`config.mk`:
```
export PLATFORM = ihp-sg13g2
export DESIGN_NAME = waveform_duty_generator
export DESIGN_NICKNAME = d
export VERILOG_FILES = /design/src/rtl/wave_pkg.sv /design/src/rtl/duty_prescaler.sv /design/src/rtl/waveform_duty_generator.sv
export SDC_FILE = /design/constraint.sdc
export NUM_CORES = 1
export LEC_CHECK = 0
export ABC_AREA = 1
export BUFFER_PORTS_ARGS = -buffer_cell sg13g2_buf_4
export CORE_AREA = 18 18 112 115
export CTS_CLUSTER_SIZE = 6
export DETAILED_ROUTE_END_ITERATION = 10
export DIE_AREA = 0 0 130 133
export GPL_TIMING_DRIVEN = 0
export PLACE_DENSITY = 0.8
export REMOVE_ABC_BUFFERS = 1
export SYNTH_ARGS = -nofsm -noshare
export SYNTH_HDL_FRONTEND = slang
export SYNTH_HIERARCHICAL = 1
export SYNTH_SLANG_ARGS = --single-unit
```
`constraint.sdc`:
```
create_clock -name sysclk -period 3.25 [get_ports sysclk]
set_input_delay 0.65 -clock sysclk [delete_from_list [all_inputs] [get_ports sysclk]]
set_output_delay 0.65 -clock sysclk [all_outputs]
set_load 0.005 [all_outputs]
```
`src/rtl/wave_pkg.sv`:
```
// rtl/wave_pkg.sv - shared encodings and helpers for the duty waveform generator
package wave_pkg;

  typedef enum logic [1:0] {
    WAVE_SQUARE = 2'b00,
    WAVE_SAW    = 2'b01,
    WAVE_TRI    = 2'b10,
    WAVE_DC     = 2'b11
  } wave_mode_e;

  localparam int CLIP_W = 2;

  // 100 % duty is half the code space so the PWM stage can compare directly.
  function automatic int full_scale(input int duty_w);
    return 1 << (duty_w - 1);
  endfunction

endpackage

```
`src/rtl/duty_prescaler.sv`:
```
// rtl/duty_prescaler.sv - divides sysclk down to one sample tick every PRESCALE cycles
module duty_prescaler #(
  parameter int PRESCALE = 64
) (
  input  logic sysclk,
  input  logic reset,
  input  logic enable,
  output logic tick
);

  localparam int CNT_W = (PRESCALE > 2) ? $clog2(PRESCALE) : 1;

  logic [CNT_W-1:0] count_q, count_d;
  logic             last;

  assign last = (count_q == CNT_W'(PRESCALE - 1));
  assign tick = enable && last;

  always_comb begin
    count_d = count_q + 1'b1;
    if (!enable || last) begin
      count_d = '0;
    end
  end

  always_ff @(posedge sysclk) begin
    if (reset) begin
      count_q <= '0;
    end else begin
      count_q <= count_d;
    end
  end

endmodule

```
`src/rtl/waveform_duty_generator.sv`:
```
// rtl/waveform_duty_generator.sv - phase-accumulator duty source with square/saw/triangle/DC shapes
module waveform_duty_generator
  import wave_pkg::*;
#(
  parameter int DUTY_W   = 7,
  parameter int PHASE_W  = 12,
  parameter int PRESCALE = 64
) (
  input  logic               sysclk,
  input  logic               reset,
  input  logic               enable,
  input  logic [1:0]         mode,
  input  logic [PHASE_W-1:0] freq_word,
  input  logic [PHASE_W-1:0] sq_thresh,
  input  logic [CLIP_W-1:0]  clip,
  output logic [DUTY_W-1:0]  duty_out,
  output logic               sample_stb,
  output logic               wrap_stb
);

  localparam logic [DUTY_W-1:0] FS_V = DUTY_W'(full_scale(DUTY_W));

  logic               tick;
  logic               carry;
  logic [PHASE_W-1:0] phase_q, phase_d;
  wave_mode_e         mode_q, mode_d;
  logic [CLIP_W-1:0]  clip_q, clip_d;
  logic [PHASE_W-1:0] sq_thr_q, sq_thr_d;
  logic [DUTY_W-2:0]  tri_t;
  logic [DUTY_W-1:0]  raw;
  logic [DUTY_W-1:0]  duty_d;

  duty_prescaler #(
    .PRESCALE(PRESCALE)
  ) u_prescaler (
    .sysclk(sysclk),
    .reset (reset),
    .enable(enable),
    .tick  (tick)
  );

  // The sample is shaped from the post-tick phase and settings so it leaves one cycle after the tick.
  always_comb begin
    {carry, phase_d} = {1'b0, phase_q} + {1'b0, freq_word};
    mode_d   = mode_q;
    clip_d   = clip_q;
    sq_thr_d = sq_thr_q;
    if (!enable || (tick && carry)) begin
      mode_d   = wave_mode_e'(mode);
      clip_d   = clip;
      sq_thr_d = sq_thresh;
    end
    tri_t = phase_d[PHASE_W-2 -: DUTY_W-1];
    case (mode_d)
      WAVE_SQUARE: raw = (phase_d < sq_thr_d) ? FS_V : '0;
      WAVE_SAW:    raw = {1'b0, phase_d[PHASE_W-1 -: DUTY_W-1]};
      WAVE_TRI:    raw = {1'b0, (phase_d[PHASE_W-1] ? ~tri_t : tri_t)};
      default:     raw = FS_V;
    endcase
    duty_d = raw >> clip_d;
  end

  always_ff @(posedge sysclk) begin
    if (reset) begin
      phase_q    <= '0;
      mode_q     <= WAVE_SQUARE;
      clip_q     <= '0;
      sq_thr_q   <= {1'b1, {(PHASE_W-1){1'b0}}};
      duty_out   <= '0;
      sample_stb <= 1'b0;
      wrap_stb   <= 1'b0;
    end else begin
      mode_q   <= mode_d;
      clip_q   <= clip_d;
      sq_thr_q <= sq_thr_d;
      if (!enable) begin
        phase_q    <= '0;
        duty_out   <= '0;
        sample_stb <= 1'b0;
        wrap_stb   <= 1'b0;
      end else if (tick) begin
        phase_q    <= phase_d;
        duty_out   <= duty_d;
        sample_stb <= 1'b1;
        wrap_stb   <= carry;
      end else begin
        sample_stb <= 1'b0;
        wrap_stb   <= 1'b0;
      end
    end
  end

endmodule

```
==> results.cfg, run 1 <==
[synthesis]
ys_types = 29
yosys_warnings = 4
synth-seq-cells = 43
synthCells = 363
yosysSeqAreaShare_pct = 42.2
avgSynthCellArea_sq_um = 13.7
netlist_area_sq_um = 4990

[place]
port_buffers = 39
dp_cells = 451
hpwlAfterDp_microns = 7000
place_area_sq_um = 5840
globalplace.congestion = 0.473

[critical_path]
timing.rr.end = duty_out[5]
crit_arrival_ns = 3.02
reg2reg_depth = 31
r2r_start = u_prescaler/count_q[0]
worst-endpoint-required_ns = 3.35
reg2reg_slack_ns = 0.40
cp-start-kind = input pin
crit_type = in2reg
crit_fanout = 8
cp-end-kind = register
slowest_stage = o21ai_1
slowest_delay_ns = 0.13

[layout]
layout.nets = 496
final_cells = 468
drive_gt1_share_pct = 17.5
regArea_sq_um = 2110
postLayoutCellArea_sq_um = 6040
n_antenna_cell = 0
fillers = 461
multi_input_area_sq_um = 2540
syn_to_final_growth_pct = 21.0

[floorplanning]
die_y_microns = 133
n_tap_cell = 0
io_pins = 40
fp-row-count = 25
die-area_sq_um = 17300
die_w_microns = 130
core_area_sq_um = 8850
start_util_pct = 56.4

[clocking]
cts_tree = built
cts_buffers = 9
clock_sinks = 43
cts_root_buffer = buf_4
clk_path_buf_depth = 2
h-tree-depth = 3
clock_latency_ns = 0.23
clkTransAtPathRegs_ns = 0.04

[timing]
skew_ns = 0.00597
timing.fmax_mhz = 343
tightest_slew_ns = 0.231
maxSlewViolCount = 0
hold_viol = 0
setup_viol = 0
period_share_pct = 89.7
worst_hold_slack_ns = 0.314
fin_setup_tns_ns = 0
fin_crit_ns = 2.91
rsz0062_at_grt = no
drv_fanout = 0
slew_headroom_pct = 90.8

[detailed_routing]
via_per_inst = 5.18
first_pass_iters = 4
drtIter0Drc = 158
num_vias = 2426
antenna_left = 0
wl_per_cell_microns = 18.3
drc_errors = 0
wirelength_microns = 8570

[global_route]
grt_pass1_vias = 2480
grt_max_degree = 9
grt_overflow = 0
antenna_found_initial = 0
grt_usage_pct = 7.24
grt_pass1_wl_microns = 14200

[status]
status = finished, final reports clean

[hold_path]
hold_end = duty_out[5]
hold_path.class = reg2reg
min_path_cells = 2
min_from = duty_out[5]

[power]
leakage_nw = 205
ir_drop_v = 0.00144
power_density_nw_per_um2 = 180

[flow_run]
maxCapViolations = 0
## kinds of logic (layout without fill, tap and decap cells)
kind of cell              after synthesis  count (layout)  synth area share (%)
buffers and inverters                  44             108                  6.58
muxes                                   1               1                 0.364
xor gates and xnor gates               22              22                  6.40
and+or+nand+nor                       185             185                  31.6
other                                   2              43                 0.291
AOI/OAI and AO/OA                      66              66                  12.5
DFF                                    43              43                  42.2
## synthesized netlist by cell type, drive strengths merged
library cell / count / share of area [%]
nand2: 72 / 12
nor2: 53 / 8.1
dfrbpq: 43 / 42
inv: 36 / 4.0
o21ai: 34 / 6.2
nand2b: 25 / 4.9
a21oi: 23 / 4.2
nand3: 14 / 2.5
xnor2: 11 / 3.2
xor2: 11 / 3.2
nor2b: 10 / 1.8
buf: 8 / 2.5
a22oi: 7 / 1.5
and2: 4 / 0.73
nor3: 3 / 0.69
a221oi: 2 / 0.58
and3: 2 / 0.51
tiehi: 2 / 0.29
mux2: 1 / 0.36
nor4: 1 / 0.44
or2: 1 / 0.18
## worst max path at each step
stage | startpoint | endpoint | slack, ns | cells after the start
4_1_cts | freq_word[0] | duty_out[5] | 0.04 | 37
6_report | freq_word[0] | duty_out[5] | 0.34 | 37
3_5_place_dp | freq_word[0] | duty_out[5] | -0.19 | 37
3_3_place_gp | enable | duty_out[6] | -0.58 | 24
5_1_grt | freq_word[0] | duty_out[5] | 0.08 | 37
2_1_floorplan | enable | duty_out[6] | 0.27 | 24
## cells in the final DEF, fill, tap and decap left out, types with 6 or more instances in the layout
cell | Yosys | final
nand2b_1 | 22 | 22
xor2_1 | 11 | 11
a22oi_1 | 7 | 7
inv_1 | 33 | 38
nor2b_1 | 10 | 10
xnor2_1 | 11 | 11
buf_1 | 4 | 16
a21oi_1 | 23 | 23
buf_4 | 2 | 50
nand2_2 | 17 | 17
nor2_2 | 6 | 6
nor2_1 | 47 | 47
nand2_1 | 55 | 55
nand3_1 | 14 | 14
tiehi | 2 | 43
o21ai_1 | 34 | 34
dfrbpq_1 | 43 | 43
## per-stage QoR
stage	setup slack (ns)	util, %	total power [W]
final	0.336	68.2	0.00109
after global routing	0.0799	68.2	0.00113
after CTS	0.0373	67.8	0.00110
after detailed placement	-0.193	66.0	0.000863
after global placement	-0.580	64.7	0.000856
after floorplan	0.271	-	0.000819
## cell type report
class	instances	area share [%]
tie cells	43	5.17
repair buffers	58	11.9
clock inverters	5	0.451
inverters	36	3.34
multi-input cells	274	42.0
flip-flops and latches	43	34.9
clock buffers	9	2.16
## what timing repair did
action / CTS / global route
setup buffers: 0 / 3
hold buffers: 0 / 0
resized for setup: 0 / 5
endpoints found under the setup margin: 0 / 4
## layer usage
layer / wire, microns / track usage [%] / part of all wire [%] / up-vias
Metal4: 322 / 0.362 / 3.8 / 2
Metal2: 4780 / 19.4 / 56 / 1002
Metal5: 5 / 0 / 0.058 / -
Metal3: 3460 / 10.6 / 40 / 63
Metal1: - / - / - / 1359
## power breakdown
| part | internal (W) | total (W) | switching [W] |
|---|---|---|---|
| Sequential | 0.000727 | 0.000730 | 0.00000266 |
| Clock | 0.000106 | 0.000233 | 0.000126 |
| Combinational | 0.0000555 | 0.000126 | 0.0000708 |
| Total | 0.000889 | 0.00109 | 0.000200 |
## critical path: cells and delay by family
| family | cells | cell delay, ns |
|---|---|---|
| AOI/OAI and AO/OA | 3 | 0.31 |
| buffers and inverters | 3 | 0.32 |
| and+or+nand+nor | 31 | 1.72 |
## registers in the layout, indices dropped and copies added (netlist names)
signal / flops
mode_q: 2
sample_stb: 1
phase_q: 12
sq_thr_q: 12
u_prescaler/count_q: 6
wrap_stb: 1
duty_out: 7
clip_q: 2
No activity file was read; power rests on OpenSTA's default activity.
==> run 2, diff against run 1 <==
--- a/config.mk
+++ b/config.mk
@@ -7,14 +7,14 @@
 export LEC_CHECK = 0
 export ABC_AREA = 1
 export BUFFER_PORTS_ARGS = -buffer_cell sg13g2_buf_4
-export CORE_AREA = 18 18 112 115
+export CORE_AREA = 18 18 109 112
 export CTS_CLUSTER_SIZE = 6
 export DETAILED_ROUTE_END_ITERATION = 10
-export DIE_AREA = 0 0 130 133
+export DIE_AREA = 0 0 127 130
 export GPL_TIMING_DRIVEN = 0
-export PLACE_DENSITY = 0.8
+export HOLD_SLACK_MARGIN = 0.15
+export PLACE_DENSITY = 0.83
 export REMOVE_ABC_BUFFERS = 1
 export SYNTH_ARGS = -nofsm -noshare
 export SYNTH_HDL_FRONTEND = slang
-export SYNTH_HIERARCHICAL = 1
 export SYNTH_SLANG_ARGS = --single-unit
==> constraint.sdc (replaced) <==
create_clock -name sysclk -period 3.7 [get_ports sysclk]
set_input_delay 0.74 -clock sysclk [delete_from_list [all_inputs] [get_ports sysclk]]
set_output_delay 0.74 -clock sysclk [all_outputs]
set_load 0.005 [all_outputs]
==> run 2 against run 1 <==
Net effect: synthesized cell count shrank 4.4%; sequential cell count is the same; critical endpoint is now duty_out[3]; largest cell class unchanged; via count shrank 4.7%; area after synthesis shrank 2.6%; clock skew is essentially flat; register-to-register slack gained 0.29 ns; highest routed layer is now Metal4; non-clock buffer count shrank 1; clock power shrank 13%; combinational power shrank 13%; routed wire length shrank 2.5%.
==> results.cfg, run 2 <==
[status]
status = finished, final reports clean

[floorplanning]
fp-row-count = 24
die_y_microns = 130
n_tap_cell = 0
start_util_pct = 59.0
core_area_sq_um = 8230
io_pins = 40
die_w_microns = 127
die-area_sq_um = 16500

[place]
place_area_sq_um = 5690
pre_cts_ws_ns = -0.173
hpwlAfterDp_microns = 6730
globalplace.congestion = 0.481
port_buffers = 39
dp_cells = 435

[layout]
layout_commonest_cell = nand2_1
syn_to_final_growth_pct = 20.9
postLayoutCellArea_sq_um = 5880
layout.nets = 479
top_regs = phase_q x12, sq_thr_q x12, duty_out x7
fillers = 417
final_cell_mix = nand2_1, buf_4, nor2_1
n_antenna_cell = 0
final_cells = 451
multi_input_area_sq_um = 2380
regArea_sq_um = 2110
drive_gt1_share_pct = 16.6

[power]
power_density_nw_per_um2 = 162
p_int_w = 0.000780
switching_share_pct = 18.1
finalPower_w = 0.000953
p_comb_share_pct = 11.5
p_sw_w = 0.000172
leakage_nw = 176
ir_drop_v = 0.00152
p_clk_share_pct = 21.3
pwr-share-seq_pct = 67.2

[timing]
maxSlewViolCount = 0
period_share_pct = 90.9
skew_ns = 0.00581
finalWorstSetupSlack_ns = 0.337
timing.fmax_mhz = 297
setup_viol = 0
hold_viol = 0
tightest_slew_ns = 0.268
fin_crit_ns = 3.36
drv_fanout = 0
worst_hold_slack_ns = 0.270
slew_headroom_pct = 89.3

[hold_path]
min_path_cells = 1
hold_path.class = reg2reg
min_from = u_prescaler.count_q[0]
hold_end = u_prescaler.count_q[0]

[clocking]
cts_buffers = 9
cts_root_buffer = buf_4
h-tree-depth = 3
clk_path_buf_depth = 2
hold_buffers = 0
clock_latency_ns = 0.23
clkTransAtPathRegs_ns = 0.05
cts_tree = built
clock_sinks = 43

[synthesis]
avgSynthCellArea_sq_um = 14.0
yosys.area.top_type = dfrbpq_1
yosys_warnings = 1
synth.top_cells.by_area = dfrbpq_1, nand2_1, nor2_1, o21ai_1, a21oi_1
yosys.area.top_type_share_pct = 43.4
ys.flop_type = dfrbpq_1
yosysSeqAreaShare_pct = 43.4
netlist_area_sq_um = 4860
synthCells = 347
synth-seq-cells = 43
synth.most_common_cell = nand2_1
synth_common_cells = nand2_1, nor2_1, dfrbpq_1, inv_1, o21ai_1
ys_types = 27

[critical_path]
cp-end-kind = register
crit_top_cell = nand2_2
cp-start-kind = input pin
reg2reg_depth = 36
r2r_start = phase_q[0]
crit_type = in2reg
worst-endpoint-required_ns = 3.81
reg2reg_slack_ns = 0.69
crit_fanout = 8
slowest_stage = o21ai_1
crit_arrival_ns = 3.48
slowest_delay_ns = 0.15
timing.rr.end = duty_out[3]

[detailed_routing]
first_pass_iters = 4
wl_per_cell_microns = 18.5
antenna_left = 0
wirelength_microns = 8360
drc_errors = 0
drtIter0Drc = 127
via_per_inst = 5.12
num_vias = 2311

[global_route]
antenna_found_initial = 0
grt_pass1_vias = 2327
grt_usage_pct = 7.25
grt_overflow = 0
grt_max_degree = 9
grt_pass1_wl_microns = 13500

[flow_run]
maxCapViolations = 0
==> run 2: cell types whose count changed in the layout (fill, tap and decap cells not counted), moves of 3 or more <==
cell | before | now
nor2_1 | 47 | 44
nand3_1 | 14 | 11
o21ai_1 | 34 | 29
xor2_1 | 11 | 14
and2_1 | 4 | 1
inv_1 | 38 | 43
nand2b_1 | 22 | 15
inv_2 | 3 | 0
==> run 2: per-layer routing <==
metal	part of all wire, %	wire length [microns]	GRT usage [%]
Metal5	0	0	0
Metal4	2.9	239	0
Metal3	40	3370	11.3
Metal2	57	4750	18.4
==> run 2: power groups by stage <==
stage	Combinational, W	Sequential [W]	Clock (W)
2_1_floorplan	0.0000687	0.000648	0
3_3_place_gp	0.0000996	0.000649	0
3_5_place_dp	0.000106	0.000649	0
4_1_cts	0.000107	0.000641	0.000209
5_1_grt	0.000121	0.000640	0.000232
6_report	0.000109	0.000641	0.000203
==> run 2: kinds of logic after synthesis <==
logic type | count (synthesis) | share of synthesized area, %
AOI/OAI and AO/OA | 66 | 13.0
xor gates and xnor gates | 23 | 6.87
buffers and inverters | 47 | 7.51
DFF | 43 | 43.4
muxes | 2 | 0.747
other | 1 | 0.149
and+or+nand+nor | 165 | 28.4
==> run 2: repair_timing <==
action / CTS / global route
endpoints found under the setup margin: 0 / 4
setup buffers: 0 / 3
resized for setup: 0 / 4
==> run 2: final cells by class <==
| class | instances | area share, % |
|---|---|---|
| Multi-Input combinational cell | 256 | 40.5 |
| Inverter | 38 | 3.52 |
| Sequential cell | 43 | 35.8 |
| Clock inverter | 5 | 0.463 |
| Tie cell | 43 | 5.31 |
| Clock buffer | 9 | 2.22 |
| Timing Repair Buffer | 57 | 12.1 |
==> run 2: how the worst max path moves through the flow <==
| stage | startpoint | slack, ns | to |
|---|---|---|---|
| after floorplan | freq_word[1] | 0.70 | duty_out[5] |
| after global placement | freq_word[1] | 0.21 | duty_out[5] |
| after detailed placement | freq_word[0] | -0.17 | duty_out[5] |
| after CTS | freq_word[0] | 0.07 | duty_out[5] |
| after global routing | freq_word[0] | -0.009 | duty_out[5] |
| final | freq_word[0] | 0.34 | duty_out[3] |
==> run 2: stage by stage <==
stage          setup TNS (ns)  util [%]
2_1_floorplan               0         -
3_5_place_dp           -0.590      69.1
4_1_cts                     0      71.0
5_1_grt               -0.0163      71.4
6_report                    0      71.4
3_3_place_gp                0      67.7
==> run 2: worst max-delay path: cells and delay by family <==
family                 cells  cell delay [ns]
AO/OA/AOI/OAI              4             0.34
buffers and inverters      5             0.56
AND/OR/NAND/NOR           28             1.84
==> run 3, diff against run 2 <==
--- a/config.mk
+++ b/config.mk
@@ -13,7 +13,7 @@
 export DIE_AREA = 0 0 127 130
 export GPL_TIMING_DRIVEN = 0
 export HOLD_SLACK_MARGIN = 0.15
-export PLACE_DENSITY = 0.83
+export PLACE_DENSITY = 0.87
 export REMOVE_ABC_BUFFERS = 1
 export SYNTH_ARGS = -nofsm -noshare
 export SYNTH_HDL_FRONTEND = slang
==> run 3 against run 2 <==
Net effect: sequential share of layout area is 0.17 points higher; count of clock-buffer cells in the layout stayed put; global-route usage is 0.13 points higher; design area is 0.46% lower; core utilization is 0.33 points lower; critical path depth stayed put; sequential cell count stayed put; first-iteration DRC count is 4.7% higher; worst hold slack better by 0.017 ns; clock skew is 0.0021 ns lower; largest power group unchanged.
==> results.cfg, run 3 (synthesized netlist as in run 2, its figures left out) <==
[status]
status = finished, final reports clean

[timing]
tightest_slew_ns = 0.255
setup_viol = 0
drv_fanout = 0
fin_setup_tns_ns = 0
slew_headroom_pct = 89.8
hold_viol = 0
finalWorstSetupSlack_ns = 0.356
worst_hold_slack_ns = 0.287
skew_ns = 0.00368
rsz0062_at_grt = no
timing.fmax_mhz = 299
period_share_pct = 90.4
maxSlewViolCount = 0
fin_crit_ns = 3.34

[place]
globalplace.congestion = 0.482
port_buffers = 39
hpwlAfterDp_microns = 6840
pre_cts_ws_ns = 0.0877

[global_route]
grt_pass1_wl_microns = 13900
grt_usage_pct = 7.38
grt_max_degree = 9
grt_pass1_vias = 2368
antenna_found_initial = 0
grt_overflow = 0

[floorplanning]
die_w_microns = 127
die_y_microns = 130
core_area_sq_um = 8230
fp-row-count = 24
io_pins = 40
start_util_pct = 59.0
n_tap_cell = 0
die-area_sq_um = 16500

[layout]
final_cell_mix = nand2_1, buf_4, nor2_1
layout_commonest_cell = nand2_1
top_regs = phase_q x12, sq_thr_q x12, duty_out x7
syn_to_final_growth_pct = 20.4
drive_gt1_share_pct = 16.5
layout.nets = 477
n_antenna_cell = 0

[clocking]
h-tree-depth = 3
cts_root_buffer = buf_4
clock_sinks = 43
post-cts-setup-buffers = 0
clkTransAtPathRegs_ns = 0.04
clk_path_buf_depth = 2
clock_latency_ns = 0.23
cts_tree = built
cts_buffers = 9

[detailed_routing]
via_per_inst = 5.22
drc_errors = 0
wirelength_microns = 8450
drtIter0Drc = 133
num_vias = 2346
wl_per_cell_microns = 18.8
antenna_left = 0
first_pass_iters = 4

[hold_path]
hold_path.class = reg2reg

[critical_path]
crit_top_cell = nand2_2
cp-end-kind = register
crit_fanout = 8
critical-path-top-delay-family = simple AND/OR/NAND/NOR gates
cp-start-kind = input pin
slowest_stage = buf_1
crit_arrival_ns = 3.45
worst-endpoint-required_ns = 3.81
crit_type = in2reg
worst-path-buf-inv = 5
slowest_delay_ns = 0.18

[flow_run]
maxCapViolations = 0

[power]
ir_drop_v = 0.00172
leakage_nw = 177
power_density_nw_per_um2 = 162
[run 3: metal layers]
metal | wire (microns) | vias to the layer above | GRT usage [%]
Metal1 | - | 1301 | -
Metal5 | 8 | - | 0
Metal4 | 267 | 3 | 0.139
Metal2 | 4780 | 979 | 19.0
Metal3 | 3390 | 63 | 11.2
[run 3: power breakdown]
part / total, W / internal [W] / switching, W
registers: 0.000641 / 0.000639 / 0.00000247
logic: 0.000108 / 0.0000475 / 0.0000600
clock network: 0.000201 / 0.0000934 / 0.000107
total: 0.000950 / 0.000780 / 0.000170
[run 3: worst register-to-register path: cells and delay by family (launching register included)]
family / cells / stage delay [ns]
and+or+nand+nor: 28 / 1.80
DFF: 1 / 0.22
buffers and inverters: 4 / 0.54
AOI/OAI and AO/OA: 4 / 0.33
[run 3: worst paths after layout]
kind | endpoint | cells past startpoint | slack [ns] | start
hold reg to reg | u_prescaler.count_q[0] | 1 | 0.29 | u_prescaler.count_q[0]
setup / recovery | duty_out[5] | 37 | 0.36 | freq_word[0]
hold / removal | u_prescaler.count_q[0] | 1 | 0.29 | u_prescaler.count_q[0]
setup reg to reg | duty_out[5] | 36 | 0.71 | phase_q[0]
[run 3: stage by stage]
step           std cells  utilization (%)  area [sq um]  total power (W)
2_1_floorplan        380                -          5010         0.000717
6_report             449             71.1          5850         0.000950
5_1_grt              449             71.1          5850         0.000990
3_3_place_gp         419             67.7          5570         0.000748
3_5_place_dp         435             69.1          5690         0.000755
4_1_cts              449             71.0          5850         0.000955
[run 3: layout make-up]
| class | count | area, sq um |
|---|---|---|
| clock buffers | 9 | 131 |
| clock inverters | 5 | 27.2 |
| fillers | 430 | 2380 |
| inverters | 38 | 207 |
| multi-input cells | 256 | 2380 |
| flip-flops and latches | 43 | 2110 |
| tie cells | 43 | 312 |
| repair buffers | 55 | 686 |
[run 3: repair_timing]
item,in CTS,in global routing
hold buffers,0,0
endpoints found under the hold margin,0,0
resized for setup,0,2
setup endpoints to repair,0,3
